**config.mk**
```make
export PLATFORM = ihp-sg13g2
export DESIGN_NAME = tft_fb_arbiter
export DESIGN_NICKNAME = d
export VERILOG_FILES = /design/src/rtl/tft_fb_arbiter.sv
export SDC_FILE = /design/constraint.sdc
export NUM_CORES = 1
export LEC_CHECK = 0
export ABC_AREA = 1
export BUFFER_PORTS_ARGS = -buffer_cell sg13g2_buf_2
export CAP_MARGIN = 0
export CORE_UTILIZATION = 46
export CTS_CLUSTER_SIZE = 5
export DETAILED_ROUTE_END_ITERATION = 6
export GPL_ROUTABILITY_DRIVEN = 0
export PLACE_DENSITY = 0.78
export SLEW_MARGIN = 20
export SYNTH_ARGS = -nofsm -noshare
export SYNTH_HDL_FRONTEND = slang
export SYNTH_SLANG_ARGS = --single-unit
export TNS_END_PERCENT = 100
```
**constraint.sdc**
```tcl
create_clock -name clock -period 1.69 [get_ports clock]
set_input_delay 0.0845 -clock clock [delete_from_list [all_inputs] [get_ports clock]]
set_output_delay 0.0845 -clock clock [all_outputs]
set_load 0.1 [all_outputs]
```
**src/rtl/tft_fb_arbiter.sv**
```systemverilog
// Framebuffer RAM arbiter: display scan-out reads always win the single RAM port,
// the drawing writer is granted only in slots where no scan-out pixel is requested.
module tft_fb_arbiter #(
    parameter int H_ACTIVE = 800,
    parameter int V_ACTIVE = 480,
    parameter int DATA_W   = 24,
    parameter int ADDR_W   = 19,
    parameter int RD_LAT   = 2
) (
    input  logic              clock,
    input  logic              reset,
    input  logic              enable,
    input  logic              vs,
    input  logic              pix_req,
    input  logic [9:0]        pix_x,
    input  logic [8:0]        pix_y,
    input  logic              wr_valid,
    output logic              wr_ready,
    input  logic [ADDR_W-1:0] wr_addr,
    input  logic [DATA_W-1:0] wr_data,
    output logic [ADDR_W-1:0] mem_addr,
    output logic              mem_we,
    output logic [DATA_W-1:0] mem_wdata,
    input  logic [DATA_W-1:0] mem_rdata,
    output logic              pix_valid,
    output logic [DATA_W-1:0] pix_data,
    output logic              frame_start,
    output logic              err_oob,
    output logic [15:0]       stall_cnt
);

    localparam logic [9:0]        H_LIM       = 10'(H_ACTIVE);
    localparam logic [8:0]        V_LIM       = 9'(V_ACTIVE);
    localparam logic [ADDR_W-1:0] H_STRIDE    = ADDR_W'(H_ACTIVE);
    localparam logic [ADDR_W:0]   PIX_TOTAL_C = (ADDR_W + 1)'(H_ACTIVE * V_ACTIVE);

    typedef enum logic [1:0] {
        ST_OFF  = 2'd0,
        ST_WAIT = 2'd1,
        ST_RUN  = 2'd2
    } state_t;

    state_t              state_r;
    state_t              state_n_s;
    logic                vs_d_r;
    logic [RD_LAT:0]     vld_pipe_r;
    logic [ADDR_W-1:0]   mem_addr_r;
    logic                mem_we_r;
    logic [DATA_W-1:0]   mem_wdata_r;
    logic                frame_start_r;
    logic                err_oob_r;
    logic [15:0]         stall_cnt_r;

    logic                vs_fall_s;
    logic                run_blk_s;
    logic                rd_issue_s;
    logic                wr_ready_s;
    logic                wr_acc_s;
    logic                wr_inb_s;
    logic [ADDR_W-1:0]   rd_lin_s;

    // Slot ownership and address decode for the current cycle.
    assign vs_fall_s  = vs_d_r & ~vs;
    assign run_blk_s  = (state_r == ST_RUN) & pix_req;
    assign rd_issue_s = run_blk_s & (pix_x < H_LIM) & (pix_y < V_LIM);
    assign wr_ready_s = ~run_blk_s;
    assign wr_acc_s   = wr_valid & wr_ready_s;
    assign wr_inb_s   = ({1'b0, wr_addr} < PIX_TOTAL_C);
    // The operands are widened to the full address width before the multiply.
    assign rd_lin_s   = (ADDR_W'(pix_y) * H_STRIDE) + ADDR_W'(pix_x);

    // Scan-out enable / vsync alignment next-state logic.
    always_comb begin
        state_n_s = state_r;
        if (!enable) begin
            state_n_s = ST_OFF;
        end else begin
            case (state_r)
                ST_OFF:  state_n_s = ST_WAIT;
                ST_WAIT: begin
                    if (vs_fall_s) begin
                        state_n_s = ST_RUN;
                    end else begin
                        state_n_s = ST_WAIT;
                    end
                end
                ST_RUN:  state_n_s = ST_RUN;
                default: state_n_s = ST_OFF;
            endcase
        end
    end

    // State, vsync history and read-valid pipeline registers.
    always_ff @(posedge clock) begin
        if (reset) begin
            state_r    <= ST_OFF;
            vs_d_r     <= 1'b1;
            vld_pipe_r <= '0;
        end else begin
            state_r    <= state_n_s;
            vs_d_r     <= vs;
            vld_pipe_r <= {vld_pipe_r[RD_LAT-1:0], rd_issue_s};
        end
    end

    // RAM command, frame pulse, sticky error and stall counter registers.
    always_ff @(posedge clock) begin
        if (reset) begin
            mem_addr_r    <= '0;
            mem_we_r      <= 1'b0;
            mem_wdata_r   <= '0;
            frame_start_r <= 1'b0;
            err_oob_r     <= 1'b0;
            stall_cnt_r   <= 16'h0000;
        end else begin
            frame_start_r <= enable & vs_fall_s & (state_r != ST_OFF);
            if (rd_issue_s) begin
                mem_addr_r <= rd_lin_s;
                mem_we_r   <= 1'b0;
            end else if (wr_acc_s) begin
                mem_addr_r  <= wr_addr;
                mem_wdata_r <= wr_data;
                mem_we_r    <= wr_inb_s;
                if (!wr_inb_s) begin
                    err_oob_r <= 1'b1;
                end
            end else begin
                mem_we_r <= 1'b0;
            end
            if (wr_valid && !wr_ready_s && (stall_cnt_r != 16'hFFFF)) begin
                stall_cnt_r <= stall_cnt_r + 16'd1;
            end
        end
    end

    assign wr_ready    = wr_ready_s;
    assign mem_addr    = mem_addr_r;
    assign mem_we      = mem_we_r;
    assign mem_wdata   = mem_wdata_r;
    assign frame_start = frame_start_r;
    assign err_oob     = err_oob_r;
    assign stall_cnt   = stall_cnt_r;
    // Data is taken straight from the RAM so the latency stays exactly RD_LAT+1.
    assign pix_valid   = vld_pipe_r[RD_LAT];
    assign pix_data    = vld_pipe_r[RD_LAT] ? mem_rdata : {DATA_W{1'b0}};

endmodule

```
==> impl_results.html, run 1 <==
<table>
<tr><th>Metric</th><th>Value</th></tr>
<tr><th colspan="2">Setup path</th></tr>
<tr><td>CP max FO</td><td>3</td></tr>
<tr><td>Delay of the slowest cell on the worst path</td><td>190 ps</td></tr>
<tr><td>CP Capture Type</td><td>flop</td></tr>
<tr><td>Cell repeated most along the worst path</td><td>sg13g2_nand2_2</td></tr>
<tr><td>Crit path launch type</td><td>flop</td></tr>
<tr><td>CP max stage cell</td><td>sg13g2_dfrbpq_2</td></tr>
<tr><td>Largest delay contributor family on the critical path</td><td>simple AND/OR/NAND/NOR gates</td></tr>
<tr><td>Worst endpoint required time</td><td>roughly 1900 ps</td></tr>
<tr><td>Data arrival time of the critical path</td><td>2040 ps</td></tr>
<tr><td>Bufs and invs on worst path</td><td>4</td></tr>
<tr><td>Critical path, cell by cell</td><td>nand2_2 -&gt; nor2b_2 -&gt; nand2_2 -&gt; nor2b_2 -&gt; buf_2 -&gt; nand2_2 -&gt; nor2b_2 -&gt; nand2_2 -&gt; nor4_2 -&gt; nand4_1 -&gt; buf_1 -&gt; nor2_2 -&gt; a21oi_2 -&gt; inv_4 -&gt; nor2b_2 -&gt; nand2_2 -&gt; nor2_2 -&gt; nand2_2 -&gt; inv_2 -&gt; nor2_2 -&gt; nor3_1</td></tr>
<tr><td>Critical setup path kind</td><td>flop to flop</td></tr>
<tr><th colspan="2">Yosys</th></tr>
<tr><td>Yosys warnings</td><td>1</td></tr>
<tr><td>Fraction of the yosys area taken by sequential cells</td><td>42.7%</td></tr>
<tr><td>Average size of a mapped cell</td><td>13.1 um2</td></tr>
<tr><td>Cell variety after synth</td><td>32</td></tr>
<tr><td>Synth Cell Area</td><td>7810 um2</td></tr>
<tr><td>Number of register bits inferred by synthesis</td><td>68</td></tr>
<tr><td>Number of instances in the synthesized netlist</td><td>594</td></tr>
<tr><td>Flip-flop cell with the highest count after synthesis</td><td>sg13g2_dfrbpq_1</td></tr>
<tr><th colspan="2">Floorplanning</th></tr>
<tr><td>IO Count</td><td>180</td></tr>
<tr><td>Tap Cells</td><td>0</td></tr>
<tr><td>Horizontal extent of the die</td><td>between 150 and 200 um</td></tr>
<tr><td>Total number of placement rows</td><td>34</td></tr>
<tr><td>Die outline area</td><td>about 27000 um2</td></tr>
<tr><td>Core Box Area</td><td>between 15000 and 20000 um2</td></tr>
<tr><td>Initial Utilization</td><td>46.9%</td></tr>
<tr><td>Chip height</td><td>165 um</td></tr>
<tr><th colspan="2">Cells and area</th></tr>
<tr><td>Final cell area excluding filler cells</td><td>~12000 um2</td></tr>
<tr><td>Net total in the final layout</td><td>1083</td></tr>
<tr><td>Synthesis-to-layout area growth</td><td>51.1%</td></tr>
<tr><td>Fraction of layout cells with a size suffix above 1</td><td>29.2%</td></tr>
<tr><td>Count of antenna diodes in the layout</td><td>0</td></tr>
<tr><th colspan="2">Detailed routing</th></tr>
<tr><td>Total number of vias</td><td>5117</td></tr>
<tr><td>Number of optimization iterations in the first detailed-route pass</td><td>5</td></tr>
<tr><td>Metal2 WL</td><td>11.9 mm</td></tr>
<tr><td>Number of DRC violations after detailed-routing iteration 0</td><td>315</td></tr>
<tr><td>WL per Instance</td><td>21.7 um</td></tr>
<tr><td>Final routed DRC violation total</td><td>0</td></tr>
<tr><td>Remaining antenna violation count after routing</td><td>0</td></tr>
<tr><td>Per-cell via count in the routed design</td><td>5.11</td></tr>
<tr><td>Post-detailed-routing wire length</td><td>21.7 mm</td></tr>
<tr><td>DR WL Metal3</td><td>8.53 mm</td></tr>
<tr><td>Highest routed layer</td><td>Metal5</td></tr>
<tr><td>Metal4 Wirelength</td><td>1.23 mm</td></tr>
<tr><th colspan="2">Global route</th></tr>
<tr><td>Global-route wire length before repair</td><td>33.4 mm</td></tr>
<tr><td>Sum of overflow across all layers after global routing</td><td>0</td></tr>
<tr><td>Largest net degree at the start of global routing</td><td>17</td></tr>
<tr><td>Number of antenna violations at the first check in global routing</td><td>0</td></tr>
<tr><td>GRT Total Usage</td><td>10.7%</td></tr>
<tr><td>Number of global-route vias before repair</td><td>5092</td></tr>
<tr><th colspan="2">Timing</th></tr>
<tr><td>Slew Limit Headroom</td><td>90.2%</td></tr>
<tr><td>Post-route worst setup slack</td><td>-140 ps</td></tr>
<tr><td>Number of max-fanout violations in the final report</td><td>1</td></tr>
<tr><td>Setup violations, final</td><td>14</td></tr>
<tr><td>Timing-limited maximum frequency</td><td>around 550 MHz</td></tr>
<tr><td>Unrepaired setup endpoints after global routing</td><td>yes</td></tr>
<tr><td>Final period util</td><td>108%</td></tr>
<tr><td>Crit path time final</td><td>~1800 ps</td></tr>
<tr><td>Final Hold Viols</td><td>0</td></tr>
<tr><td>Setup clock skew after layout</td><td>~3.7 ps</td></tr>
<tr><td>Final Slew Violations</td><td>0</td></tr>
<tr><td>Transition time at the pin with the least slew margin</td><td>between 200 and 250 ps</td></tr>
<tr><th colspan="2">Run</th></tr>
<tr><td>Maximum Capacitance Violations</td><td>0</td></tr>
<tr><th colspan="2">CTS</th></tr>
<tr><td>Root buf cell</td><td>sg13g2_buf_4</td></tr>
<tr><td>Clock net sink count</td><td>68</td></tr>
<tr><td>Clock Pin Slew Worst Setup and Hold Paths</td><td>about 30 ps</td></tr>
<tr><td>CTS tree</td><td>done</td></tr>
<tr><td>Number of buffers created by CTS</td><td>17</td></tr>
<tr><td>CTS max path bufs</td><td>2</td></tr>
<tr><td>Clock H-tree levels</td><td>4</td></tr>
<tr><td>Latest clock arrival within the worst-skew pair</td><td>330 ps</td></tr>
<tr><th colspan="2">Placed design</th></tr>
<tr><td>Count of input and output buffers</td><td>179</td></tr>
<tr><td>Worst setup slack after placement</td><td>-165 ps</td></tr>
<tr><td>Post-DP HPWL</td><td>between 15 and 20 mm</td></tr>
<tr><td>Instance area after placement</td><td>10400 um2</td></tr>
<tr><th colspan="2">Status</th></tr>
<tr><td>Violations in the final reports</td><td>max-fanout violations, negative setup slack</td></tr>
<tr><td>Status</td><td>complete, but fails checks</td></tr>
<tr><th colspan="2">Power and ir drop</th></tr>
<tr><td>Leak Pwr</td><td>383 nW</td></tr>
<tr><td>Power per cell area</td><td>374 nW/um2</td></tr>
<tr><td>Peak supply drop</td><td>0.0227 V</td></tr>
<tr><th colspan="2">Min path</th></tr>
<tr><td>Worst min path class</td><td>primary input to flop</td></tr>
</table>
[worst min-delay path: cells and delay by family]
kind	cells	cell delay, ps
simple gates	2	110
compound gates	1	70
buf+inv	1	60
[Yosys cell counts, types with 3 or more instances]
| library cell | instances | share of area, % |
|---|---|---|
| sg13g2_inv_1 | 100 | 7.0 |
| sg13g2_nand2_1 | 88 | 8.2 |
| sg13g2_dfrbpq_1 | 68 | 43 |
| sg13g2_nor2_1 | 59 | 5.5 |
| sg13g2_a21oi_1 | 56 | 6.5 |
| sg13g2_o21ai_1 | 55 | 6.4 |
| sg13g2_buf_1 | 20 | 1.9 |
| sg13g2_nor3_1 | 20 | 2.3 |
| sg13g2_nand3_1 | 19 | 2.2 |
| sg13g2_nor2b_1 | 19 | 2.2 |
| sg13g2_xnor2_1 | 17 | 3.2 |
| sg13g2_nand2_2 | 9 | 1.3 |
| sg13g2_nand2b_1 | 8 | 0.93 |
| sg13g2_xor2_1 | 7 | 1.3 |
| sg13g2_a221oi_1 | 6 | 1.1 |
| sg13g2_and2_1 | 6 | 0.70 |
| sg13g2_nor2_2 | 6 | 0.84 |
| sg13g2_a22oi_1 | 5 | 0.69 |
| sg13g2_inv_2 | 4 | 0.37 |
| sg13g2_buf_2 | 3 | 0.35 |
| sg13g2_buf_8 | 3 | 0.91 |
[cell usage in the layout, fill, tap and decap left out, types with 2 or more instances in the layout]
master	n
sg13g2_a21o_1	2
sg13g2_a21oi_1	48
sg13g2_a21oi_2	10
sg13g2_a221oi_1	6
sg13g2_a22oi_1	5
sg13g2_and2_1	6
sg13g2_buf_1	112
sg13g2_buf_2	190
sg13g2_buf_4	2
sg13g2_buf_8	17
sg13g2_dfrbpq_1	63
sg13g2_dfrbpq_2	5
sg13g2_dlygate4sd3_1	35
sg13g2_inv_1	106
sg13g2_inv_2	7
sg13g2_inv_4	3
sg13g2_nand2_1	76
sg13g2_nand2_2	21
sg13g2_nand2b_1	8
sg13g2_nand3_1	19
sg13g2_nand4_1	2
sg13g2_nor2_1	47
sg13g2_nor2_2	18
sg13g2_nor2b_1	12
sg13g2_nor2b_2	8
sg13g2_nor3_1	13
sg13g2_nor3_2	7
sg13g2_nor4_2	2
sg13g2_o21ai_1	55
sg13g2_tiehi	68
sg13g2_xnor2_1	17
sg13g2_xor2_1	7
[flip-flops by register name (all words and copies together) (netlist names)]
register,flops
mem_wdata,24
mem_addr,19
stall_cnt,16
vld_pipe_r,3
state_r,2
err_oob,1
frame_start,1
mem_we,1
vs_d_r,1
[per-layer routing]
metal,vias up,GRT usage [%]
Metal1,2659,-
Metal3,184,14.5
Metal5,-,0
Metal4,2,0.590
Metal2,2272,29.7
[per-stage QoR]
step | hold slack [ps] | instances | utilization [%] | setup TNS [ps] | power [mW]
3_5_place_dp | 251 | 911 | 62.7 | -661 | 3.14
5_1_grt | 16.3 | 1001 | 70.9 | -3130 | 4.58
6_report | 26.3 | 1001 | 70.9 | -1470 | 4.41
2_1_floorplan | 184 | 661 | - | -2950 | 2.89
4_1_cts | 5.65 | 1006 | 70.5 | -89.0 | 4.40
3_3_place_gp | 249 | 911 | 62.7 | -43.2 | 3.12
[path summary, 6_finish.rpt]
path	slack [ps]	endpoint	startpoint	depth (start not counted)
worst max-delay path	-140	stall_cnt[10]	stall_cnt[1]	21
worst min-delay path	30	mem_addr[1]	pix_x[1]	4
worst max register to register	-140	stall_cnt[10]	stall_cnt[1]	21
worst min register to register	270	vld_pipe_r[1]	vld_pipe_r[0]	1
[kinds of logic (layout without fill, tap and decap cells)]
| logic type | after synthesis | in the layout | synth area share (%) |
|---|---|---|---|
| and+or+nand+nor | 242 | 242 | 25.6 |
| buffers and inverters | 132 | 472 | 11.6 |
| AOI/OAI and AO/OA | 127 | 127 | 15.6 |
| DFF | 68 | 68 | 42.7 |
| xor gates and xnor gates | 24 | 24 | 4.46 |
| other | 1 | 68 | 0.0929 |
[layout make-up]
cell class | instances | area [um2]
Clock buffer | 17 | 392
Tie cell | 68 | 494
Sequential cell | 68 | 3340
Timing Repair Buffer | 339 | 3150
Inverter | 104 | 595
Multi-Input combinational cell | 393 | 3770
Clock inverter | 12 | 65.3
Fill cell | 824 | 4850
[where the power goes]
part | internal (mW) | switching (mW)
clock network | 0.733 | 0.478
registers | 2.25 | 0.0265
logic | 0.340 | 0.579
total | 3.33 | 1.08
[repair_timing]
item | in CTS | in global routing
endpoints found under the hold margin | 32 | 1
pin swaps | 10 | 13
endpoints found under the setup margin | 14 | 19
setup buffers | 35 | 7
hold buffers | 34 | 1
gates resized for setup | 15 | 19
(Power assumes the default switching activity.)
==> run 2: changes to the inputs <==
Settings changed: ABC_AREA 1 to 0, CORE_UTILIZATION 46 to 48, PLACE_DENSITY 0.78 to 0.79.
==> impl_results.html, run 2 <==
<table>
<tr><th>Metric</th><th>Value</th></tr>
<tr><th colspan="2">Status</th></tr>
<tr><td>Status</td><td>complete, but fails checks</td></tr>
<tr><td>Violations in the final reports</td><td>max-fanout violations</td></tr>
<tr><th colspan="2">Detailed routing</th></tr>
<tr><td>Per-cell via count in the routed design</td><td>5.52 (+7.9%)</td></tr>
<tr><td>Post-detailed-routing wire length</td><td>23.5 mm (+8.3%)</td></tr>
<tr><td>Remaining antenna violation count after routing</td><td>0 (unchanged)</td></tr>
<tr><td>WL per Instance</td><td>23.1 um (+6.8%)</td></tr>
<tr><td>Number of DRC violations after detailed-routing iteration 0</td><td>398 (+26%)</td></tr>
<tr><td>Total number of vias</td><td>5598 (+9.4%)</td></tr>
<tr><td>Number of optimization iterations in the first detailed-route pass</td><td>6 (+1)</td></tr>
<tr><td>Final routed DRC violation total</td><td>0 (unchanged)</td></tr>
<tr><th colspan="2">Timing</th></tr>
<tr><td>Hold WS</td><td>22.8 ps (-3.54 ps)</td></tr>
<tr><td>Slew Limit Headroom</td><td>90.2% (about the same)</td></tr>
<tr><td>Crit path time final</td><td>1660 ps (-166 ps)</td></tr>
<tr><td>Transition time at the pin with the least slew margin</td><td>245 ps (+0.309 ps)</td></tr>
<tr><td>Final period util</td><td>98.4% (-9.9 points)</td></tr>
<tr><td>Final Slew Violations</td><td>0 (unchanged)</td></tr>
<tr><td>Number of max-fanout violations in the final report</td><td>1 (unchanged)</td></tr>
<tr><td>Unrepaired setup endpoints after global routing</td><td>yes</td></tr>
<tr><td>Setup violations, final</td><td>0 (-14)</td></tr>
<tr><td>Timing-limited maximum frequency</td><td>601 MHz (+10%)</td></tr>
<tr><td>Setup clock skew after layout</td><td>3.35 ps (-0.356 ps)</td></tr>
<tr><td>Post-route worst setup slack</td><td>26.8 ps (+166 ps)</td></tr>
<tr><td>Final Hold Viols</td><td>0 (unchanged)</td></tr>
<tr><th colspan="2">Cells and area</th></tr>
<tr><td>Count of antenna diodes in the layout</td><td>0 (unchanged)</td></tr>
<tr><td>Most frequent standard cell in the layout excluding fill and tap cells</td><td>sg13g2_buf_2</td></tr>
<tr><td>Commonest non-fill, non-tap cells in the layout</td><td>sg13g2_buf_2, sg13g2_buf_1, sg13g2_nand2_1, sg13g2_a21oi_1, sg13g2_tiehi</td></tr>
<tr><td>Number of flip-flops in the largest register</td><td>24 (unchanged)</td></tr>
<tr><td>Fill count</td><td>791 (-4.0%)</td></tr>
<tr><td>Final cell area excluding filler cells</td><td>12400 um2 (+5.2%)</td></tr>
<tr><td>Net total in the final layout</td><td>1094 (+1.0%)</td></tr>
<tr><td>Cell Count, Final, Fillers Out</td><td>1015 (+1.4%)</td></tr>
<tr><td>Synthesis-to-layout area growth</td><td>45.5%</td></tr>
<tr><td>Fraction of layout cells with a size suffix above 1</td><td>22.8% (-6.4 points)</td></tr>
<tr><th colspan="2">Yosys</th></tr>
<tr><td>Yosys warnings</td><td>1 (unchanged)</td></tr>
<tr><td>Largest area contributor in the netlist</td><td>sg13g2_dfrbpq_1</td></tr>
<tr><td>Count leader, synth</td><td>sg13g2_nand2_1</td></tr>
<tr><td>Most numerous cell types in the synthesized netlist</td><td>sg13g2_nand2_1, sg13g2_a21oi_1, sg13g2_dfrbpq_1</td></tr>
<tr><td>Top post-synthesis cells by area</td><td>sg13g2_dfrbpq_1, sg13g2_nand2_1, sg13g2_a21oi_1, sg13g2_nor2_1, sg13g2_xnor2_1</td></tr>
<tr><td>Fraction of the yosys area taken by sequential cells</td><td>39.0% (-3.6 points)</td></tr>
<tr><td>Number of register bits inferred by synthesis</td><td>68 (unchanged)</td></tr>
<tr><td>Average size of a mapped cell</td><td>14.0 um2 (+6.2%)</td></tr>
<tr><td>Synth Cell Area</td><td>8530 um2 (+9.2%)</td></tr>
<tr><td>Number of instances in the synthesized netlist</td><td>611 (+2.9%)</td></tr>
<tr><td>Cell variety after synth</td><td>37 (+16%)</td></tr>
<tr><td>Fraction of post-synthesis cell area in the top cell type by area</td><td>39.0% (-3.6 points)</td></tr>
<tr><td>Flip-flop cell with the highest count after synthesis</td><td>sg13g2_dfrbpq_1</td></tr>
<tr><th colspan="2">Power and ir drop</th></tr>
<tr><td>Leak Pwr</td><td>384 nW (+0.38%)</td></tr>
<tr><td>Power per cell area</td><td>363 nW/um2 (-2.9%)</td></tr>
<tr><td>Peak supply drop</td><td>0.00663 V (-71%)</td></tr>
<tr><th colspan="2">Setup path</th></tr>
<tr><td>Data arrival time of the critical path</td><td>1870 ps (-170 ps)</td></tr>
<tr><td>Critical setup path kind</td><td>primary input to flop</td></tr>
<tr><td>Delay of the slowest cell on the worst path</td><td>270 ps (+80 ps)</td></tr>
<tr><td>Largest delay contributor family on the critical path</td><td>simple AND/OR/NAND/NOR gates</td></tr>
<tr><td>Critical path, cell by cell</td><td>buf_16 -&gt; buf_1 -&gt; nor2b_2 -&gt; o21ai_1 -&gt; a22oi_1 -&gt; buf_1 -&gt; or3_1 -&gt; a221oi_1 -&gt; buf_2 -&gt; nor3_2 -&gt; or3_1 -&gt; or4_1 -&gt; nor3_2 -&gt; xnor2_1 -&gt; a21oi_1</td></tr>
<tr><td>CP max stage cell</td><td>sg13g2_or4_1</td></tr>
<tr><td>Bufs and invs on worst path</td><td>4 (unchanged)</td></tr>
<tr><td>Worst endpoint required time</td><td>1900 ps (about the same)</td></tr>
<tr><td>CP Capture Type</td><td>flop</td></tr>
<tr><td>CP max FO</td><td>7 (+4)</td></tr>
<tr><td>Crit path launch type</td><td>primary input</td></tr>
<tr><th colspan="2">Global route</th></tr>
<tr><td>Sum of overflow across all layers after global routing</td><td>0 (unchanged)</td></tr>
<tr><td>GRT Total Usage</td><td>10.9% (+0.18 points)</td></tr>
<tr><td>Largest net degree at the start of global routing</td><td>17 (unchanged)</td></tr>
<tr><td>Number of antenna violations at the first check in global routing</td><td>0 (unchanged)</td></tr>
<tr><td>Global-route wire length before repair</td><td>35.7 mm (+6.8%)</td></tr>
<tr><td>Number of global-route vias before repair</td><td>5240 (+2.9%)</td></tr>
<tr><th colspan="2">CTS</th></tr>
<tr><td>Root buf cell</td><td>sg13g2_buf_4</td></tr>
<tr><td>CTS max path bufs</td><td>2 (unchanged)</td></tr>
<tr><td>Latest clock arrival within the worst-skew pair</td><td>330 ps (about the same)</td></tr>
<tr><td>Clock H-tree levels</td><td>4 (unchanged)</td></tr>
<tr><td>CTS tree</td><td>done</td></tr>
<tr><td>Clock net sink count</td><td>68 (unchanged)</td></tr>
<tr><td>Clock Pin Slew Worst Setup and Hold Paths</td><td>40 ps (about the same)</td></tr>
<tr><td>Number of buffers created by CTS</td><td>17 (unchanged)</td></tr>
<tr><th colspan="2">Floorplanning</th></tr>
<tr><td>Core Box Area</td><td>17100 um2 (+2.6%)</td></tr>
<tr><td>Horizontal extent of the die</td><td>168 um (+1.8%)</td></tr>
<tr><td>Chip height</td><td>168 um (+1.8%)</td></tr>
<tr><td>IO Count</td><td>180 (unchanged)</td></tr>
<tr><td>Total number of placement rows</td><td>34 (unchanged)</td></tr>
<tr><td>Initial Utilization</td><td>49.9% (+3.0 points)</td></tr>
<tr><td>Die outline area</td><td>28300 um2 (+3.7%)</td></tr>
<tr><td>Tap Cells</td><td>0 (unchanged)</td></tr>
<tr><th colspan="2">Placed design</th></tr>
<tr><td>Total instance count after detailed placement</td><td>934 (+2.5%)</td></tr>
<tr><td>Worst setup slack after placement</td><td>-271 ps (-106 ps)</td></tr>
<tr><td>Count of input and output buffers</td><td>179 (unchanged)</td></tr>
<tr><td>Instance area after placement</td><td>11100 um2 (+6.3%)</td></tr>
<tr><td>Post-DP HPWL</td><td>17.8 mm (+6.1%)</td></tr>
<tr><th colspan="2">Run</th></tr>
<tr><td>Maximum Capacitance Violations</td><td>0 (unchanged)</td></tr>
<tr><th colspan="2">Min path</th></tr>
<tr><td>Worst min path class</td><td>primary input to flop</td></tr>
</table>
[run 2: changes by cell type after synthesis, sizes merged, moves of 7 or more]
cell and change:
xor2 +15, xnor2 +10, a21oi +20, o21ai -31, buf +16, nand2 +11
inv -88, and2 +30, nor2 -7
[run 2: cell families after synthesis]
logic type	after synthesis	synth area share, %
and+or+nand+nor	303	30.1
AOI/OAI and AO/OA	123	13.9
DFF	68	39.0
buffers and inverters	60	6.72
xor gates and xnor gates	49	8.34
muxes	7	1.72
other	1	0.0851
[run 2: layout make-up]
class	count	area, um2	area share, %
multi-input cells	482	4660	37.5
repair buffers	349	3360	27.0
flip-flops and latches	68	3340	26.9
tie cells	68	494	3.98
clock buffers	20	414	3.33
inverters	16	87.1	0.702
clock inverters	12	65.3	0.526
[run 2: power breakdown]
| group | internal [mW] | switching [mW] |
|---|---|---|
| clock | 0.753 | 0.480 |
| combinational | 0.403 | 0.601 |
| sequential | 2.25 | 0.0199 |
[run 2: timing repair]
action,in CTS,in global routing
hold buffers,39,2
setup buffers,0,8
resized for setup,0,16
endpoints found under the setup margin,0,6
hold endpoints to repair,38,2
[run 2: through the flow]
step	utilization [%]	power [mW]	TNS, ps
CTS	71.5	4.48	0
finish	72.6	4.51	0
detailed placement	65.0	3.20	-787
global route	72.6	4.69	-133
global placement	65.0	3.17	-261
floorplan	-	2.93	-27.9
[run 2: final timing paths]
kind | start | end | slack [ps] | cells past startpoint
worst max-delay path | pix_y[1] | mem_addr[17] | 30 | 15
worst min register to register | vld_pipe_r[0] | vld_pipe_r[1] | 260 | 1
worst min-delay path | wr_addr[10] | mem_addr[10] | 20 | 5
worst max register to register | state_r[1] | stall_cnt[13] | 150 | 9
[run 2: metal layers]
layer	up-vias	global-route usage [%]	routed length (um)
Metal3	244	14.4	8970
Metal4	2	0.819	1590
Metal5	-	0	10
Metal2	2534	30.5	12900
Metal1	2818	-	-
[run 2: worst min-delay path, stage by stage]
cell and delay, ps:
sg13g2_buf_2 60, sg13g2_nand2_1 40, sg13g2_a21oi_1 60, sg13g2_a21oi_1 50
sg13g2_nor2_1 30
==> run 3: changes to the inputs <==
Settings changed: HOLD_SLACK_MARGIN from default to 0.02.
Clock period 1.69 ns to 1.45 ns, I/O delays scaled along.
==> impl_results.html, run 3 (synthesized netlist as in run 2, its figures left out) <==
<table>
<tr><th>Metric</th><th>Value</th></tr>
<tr><th colspan="2">Detailed routing</th></tr>
<tr><td>Number of DRC violations after detailed-routing iteration 0</td><td>382 (-4.0%)</td></tr>
<tr><td>WL per Instance</td><td>24.1 um (+4.2%)</td></tr>
<tr><td>Metal2 WL</td><td>13.9 mm (+7.9%)</td></tr>
<tr><td>Post-detailed-routing wire length</td><td>25.8 mm (+9.9%)</td></tr>
<tr><td>Final routed DRC violation total</td><td>0 (unchanged)</td></tr>
<tr><td>Metal4 Wirelength</td><td>2.13 mm (+34%)</td></tr>
<tr><td>DR WL Metal3</td><td>9.75 mm (+8.7%)</td></tr>
<tr><td>Remaining antenna violation count after routing</td><td>0 (unchanged)</td></tr>
<tr><td>Per-cell via count in the routed design</td><td>5.60 (+1.6%)</td></tr>
<tr><td>Number of optimization iterations in the first detailed-route pass</td><td>5 (-1)</td></tr>
<tr><td>Total number of vias</td><td>5994 (+7.1%)</td></tr>
<tr><th colspan="2">Timing</th></tr>
<tr><td>Unrepaired setup endpoints after global routing</td><td>yes</td></tr>
<tr><td>Final Slew Violations</td><td>0 (unchanged)</td></tr>
<tr><td>Slew Limit Headroom</td><td>87.8% (-2.4 points)</td></tr>
<tr><td>Number of max-fanout violations in the final report</td><td>1 (unchanged)</td></tr>
<tr><td>Hold WS</td><td>59.0 ps (+36.3 ps)</td></tr>
<tr><td>Post-route worst setup slack</td><td>-162 ps (-189 ps)</td></tr>
<tr><td>Final period util</td><td>111%</td></tr>
<tr><td>Timing-limited maximum frequency</td><td>620 MHz</td></tr>
<tr><td>Setup violations, final</td><td>3 (+3)</td></tr>
<tr><td>Crit path time final</td><td>1610 ps</td></tr>
<tr><td>Final Hold Viols</td><td>0 (unchanged)</td></tr>
<tr><td>Transition time at the pin with the least slew margin</td><td>306 ps (+60.7 ps)</td></tr>
<tr><td>Setup clock skew after layout</td><td>7.33 ps (+3.99 ps)</td></tr>
<tr><th colspan="2">Min path</th></tr>
<tr><td>Number of stages on the worst hold path</td><td>4 (-1)</td></tr>
<tr><td>Hold Crit Endpoint</td><td>mem_addr[11]</td></tr>
<tr><td>Launch point of the worst hold path</td><td>wr_addr[11]</td></tr>
<tr><td>Worst min path class</td><td>primary input to flop</td></tr>
<tr><th colspan="2">Setup path</th></tr>
<tr><td>Critical path, cell by cell</td><td>buf_16 -&gt; buf_8 -&gt; nor2b_2 -&gt; o21ai_1 -&gt; a22oi_1 -&gt; or4_1 -&gt; a221oi_1 -&gt; buf_2 -&gt; nor3_2 -&gt; or3_1 -&gt; or4_1 -&gt; nor3_2 -&gt; xnor2_1 -&gt; a21oi_1</td></tr>
<tr><td>Worst endpoint required time</td><td>1650 ps (-250 ps)</td></tr>
<tr><td>Slack of the worst reg-to-reg path</td><td>50 ps (-100 ps)</td></tr>
<tr><td>Largest delay contributor family on the critical path</td><td>simple AND/OR/NAND/NOR gates</td></tr>
<tr><td>Crit Reg-Reg Startpoint</td><td>state_r[1]</td></tr>
<tr><td>Crit path launch type</td><td>primary input</td></tr>
<tr><td>Worst Reg-to-Reg Cells</td><td>9 (unchanged)</td></tr>
<tr><td>Terminus of the critical flop-to-flop path</td><td>stall_cnt[13]</td></tr>
<tr><td>Data arrival time of the critical path</td><td>1820 ps (-50 ps)</td></tr>
<tr><td>Critical setup path kind</td><td>primary input to flop</td></tr>
<tr><td>CP Capture Type</td><td>flop</td></tr>
<tr><td>CP max stage cell</td><td>sg13g2_or4_1</td></tr>
<tr><td>CP max FO</td><td>7 (unchanged)</td></tr>
<tr><td>Bufs and invs on worst path</td><td>3 (-1)</td></tr>
<tr><td>Delay of the slowest cell on the worst path</td><td>250 ps (-20 ps)</td></tr>
<tr><th colspan="2">Floorplanning</th></tr>
<tr><td>Chip height</td><td>168 um (unchanged)</td></tr>
<tr><td>Core Box Area</td><td>17100 um2 (unchanged)</td></tr>
<tr><td>Total number of placement rows</td><td>34 (unchanged)</td></tr>
<tr><td>Initial Utilization</td><td>49.9% (unchanged)</td></tr>
<tr><td>IO Count</td><td>180 (unchanged)</td></tr>
<tr><td>Tap Cells</td><td>0 (unchanged)</td></tr>
<tr><td>Horizontal extent of the die</td><td>168 um (unchanged)</td></tr>
<tr><td>Die outline area</td><td>28300 um2 (unchanged)</td></tr>
<tr><th colspan="2">Cells and area</th></tr>
<tr><td>Count of antenna diodes in the layout</td><td>0 (unchanged)</td></tr>
<tr><td>Commonest non-fill, non-tap cells in the layout</td><td>sg13g2_buf_2, sg13g2_buf_1, sg13g2_nand2_1, sg13g2_a21oi_1, sg13g2_tiehi</td></tr>
<tr><td>Fraction of layout cells with a size suffix above 1</td><td>25.0% (+2.2 points)</td></tr>
<tr><td>Net total in the final layout</td><td>1149 (+5.0%)</td></tr>
<tr><td>Number of flip-flops in the largest register</td><td>24 (unchanged)</td></tr>
<tr><td>Most frequent standard cell in the layout excluding fill and tap cells</td><td>sg13g2_buf_2</td></tr>
<tr><td>Synthesis-to-layout area growth</td><td>53.5%</td></tr>
<tr><th colspan="2">Power and ir drop</th></tr>
<tr><td>Power per cell area</td><td>410 nW/um2 (+13%)</td></tr>
<tr><td>Peak supply drop</td><td>0.0137 V (+110%)</td></tr>
<tr><td>Switching power</td><td>1.34 mW (+21%)</td></tr>
<tr><td>Internal power component</td><td>4.03 mW (+18%)</td></tr>
<tr><td>Sequential share of power</td><td>49.3% (-1.0 points)</td></tr>
<tr><td>Part of the power in combinational logic</td><td>23.6% (+1.3 points)</td></tr>
<tr><td>Clock group share of total power</td><td>27.1% (-0.3 points)</td></tr>
<tr><td>Net switching share of the total power</td><td>24.9% (+0.48 points)</td></tr>
<tr><td>Leak Pwr</td><td>362 nW (-5.9%)</td></tr>
<tr><th colspan="2">CTS</th></tr>
<tr><td>Clock net sink count</td><td>68 (unchanged)</td></tr>
<tr><td>CTS tree</td><td>done</td></tr>
<tr><td>Root buf cell</td><td>sg13g2_buf_4</td></tr>
<tr><td>Clock H-tree levels</td><td>4 (unchanged)</td></tr>
<tr><td>Number of buffers created by CTS</td><td>17 (unchanged)</td></tr>
<tr><td>Latest clock arrival within the worst-skew pair</td><td>330 ps (about the same)</td></tr>
<tr><td>CTS max path bufs</td><td>2 (unchanged)</td></tr>
<tr><td>Clock Pin Slew Worst Setup and Hold Paths</td><td>30 ps (about the same)</td></tr>
<tr><th colspan="2">Global route</th></tr>
<tr><td>Sum of overflow across all layers after global routing</td><td>0 (unchanged)</td></tr>
<tr><td>Global-route wire length before repair</td><td>38.7 mm (+8.6%)</td></tr>
<tr><td>Number of antenna violations at the first check in global routing</td><td>0 (unchanged)</td></tr>
<tr><td>Largest net degree at the start of global routing</td><td>17 (unchanged)</td></tr>
<tr><td>GRT Total Usage</td><td>11.9% (+1.0 points)</td></tr>
<tr><td>Number of global-route vias before repair</td><td>5570 (+6.3%)</td></tr>
<tr><th colspan="2">Status</th></tr>
<tr><td>Violations in the final reports</td><td>max-fanout violations, negative setup slack</td></tr>
<tr><td>Status</td><td>complete, but fails checks</td></tr>
<tr><th colspan="2">Placed design</th></tr>
<tr><td>Post-DP HPWL</td><td>18.1 mm (+1.6%)</td></tr>
<tr><td>Worst setup slack after placement</td><td>-526 ps (-255 ps)</td></tr>
<tr><td>Count of input and output buffers</td><td>179 (unchanged)</td></tr>
<tr><th colspan="2">Run</th></tr>
<tr><td>Maximum Capacitance Violations</td><td>0 (unchanged)</td></tr>
</table>
==> run 3: cell types whose count changed in the layout (fill, tap and decap cells not counted), sizes merged <==
cell	change
dlygate4sd3	+7
buf	+48
==> run 3: worst max path at each step <==
stage	from	endpoint	slack [ps]	depth (start not counted)
detailed placement	pix_y[1]	mem_addr[17]	-530	13
CTS	pix_y[1]	mem_addr[17]	-30	14
global route	pix_y[1]	mem_addr[17]	-260	14
global placement	pix_y[1]	mem_addr[17]	-330	13
finish	pix_y[1]	mem_addr[17]	-160	14
floorplan	pix_y[1]	mem_addr[17]	-250	13
==> run 3: timing repair <==
action	CTS	global route
endpoints found under the hold margin	43	0
pin swaps	15	20
resized for setup	23	20
setup endpoints to repair	4	18
hold buffers	48	0
setup buffers	16	14
==> run 3: tightest hold or removal path: cells and delay by family <==
family          cells  cell delay, ps
mux                 1             110
simple gates        1              30
buf+inv             1              60
compound gates      1              70
==> run 3: stage by stage <==
stage                     utilization (%)  TNS (ps)  power [mW]  instance area (um2)  instances
after global routing                 76.6      -915        5.56                13100       1070
after CTS                            75.4     -55.0        5.29                12900       1058
after floorplan                         -      -740        3.42                 9100        678
final                                76.6      -423        5.37                13100       1070
after global placement               66.3     -1430        3.71                11300        962
after detailed placement             66.3     -2260        3.75                11300        962
==> run 3: area by class of cell <==
type | instances | area [um2]
fillers | 707 | 3990
repair buffers | 404 | 3970
clock buffers | 20 | 414
multi-input cells | 482 | 4700
clock inverters | 12 | 65.3
tie cells | 68 | 494
inverters | 16 | 88.9
flip-flops and latches | 68 | 3360
==> run 3: layer usage <==
metal   up-vias  track usage [%]  share of wire [%]
Metal1     2929                -                  -
Metal2     2771             33.5                 54
Metal3      292             15.2                 38
Metal4        2             1.45                8.3
Metal5        -                0              0.016
==> run 3: power by group through the flow <==
stage                     Clock, mW  Combinational, mW  Sequential (mW)
after floorplan                   0              0.521             2.90
after global placement            0               1.04             2.67
after detailed placement          0               1.08             2.67
after CTS                      1.45               1.20             2.64
after global routing           1.55               1.36             2.65
final                          1.45               1.27             2.65
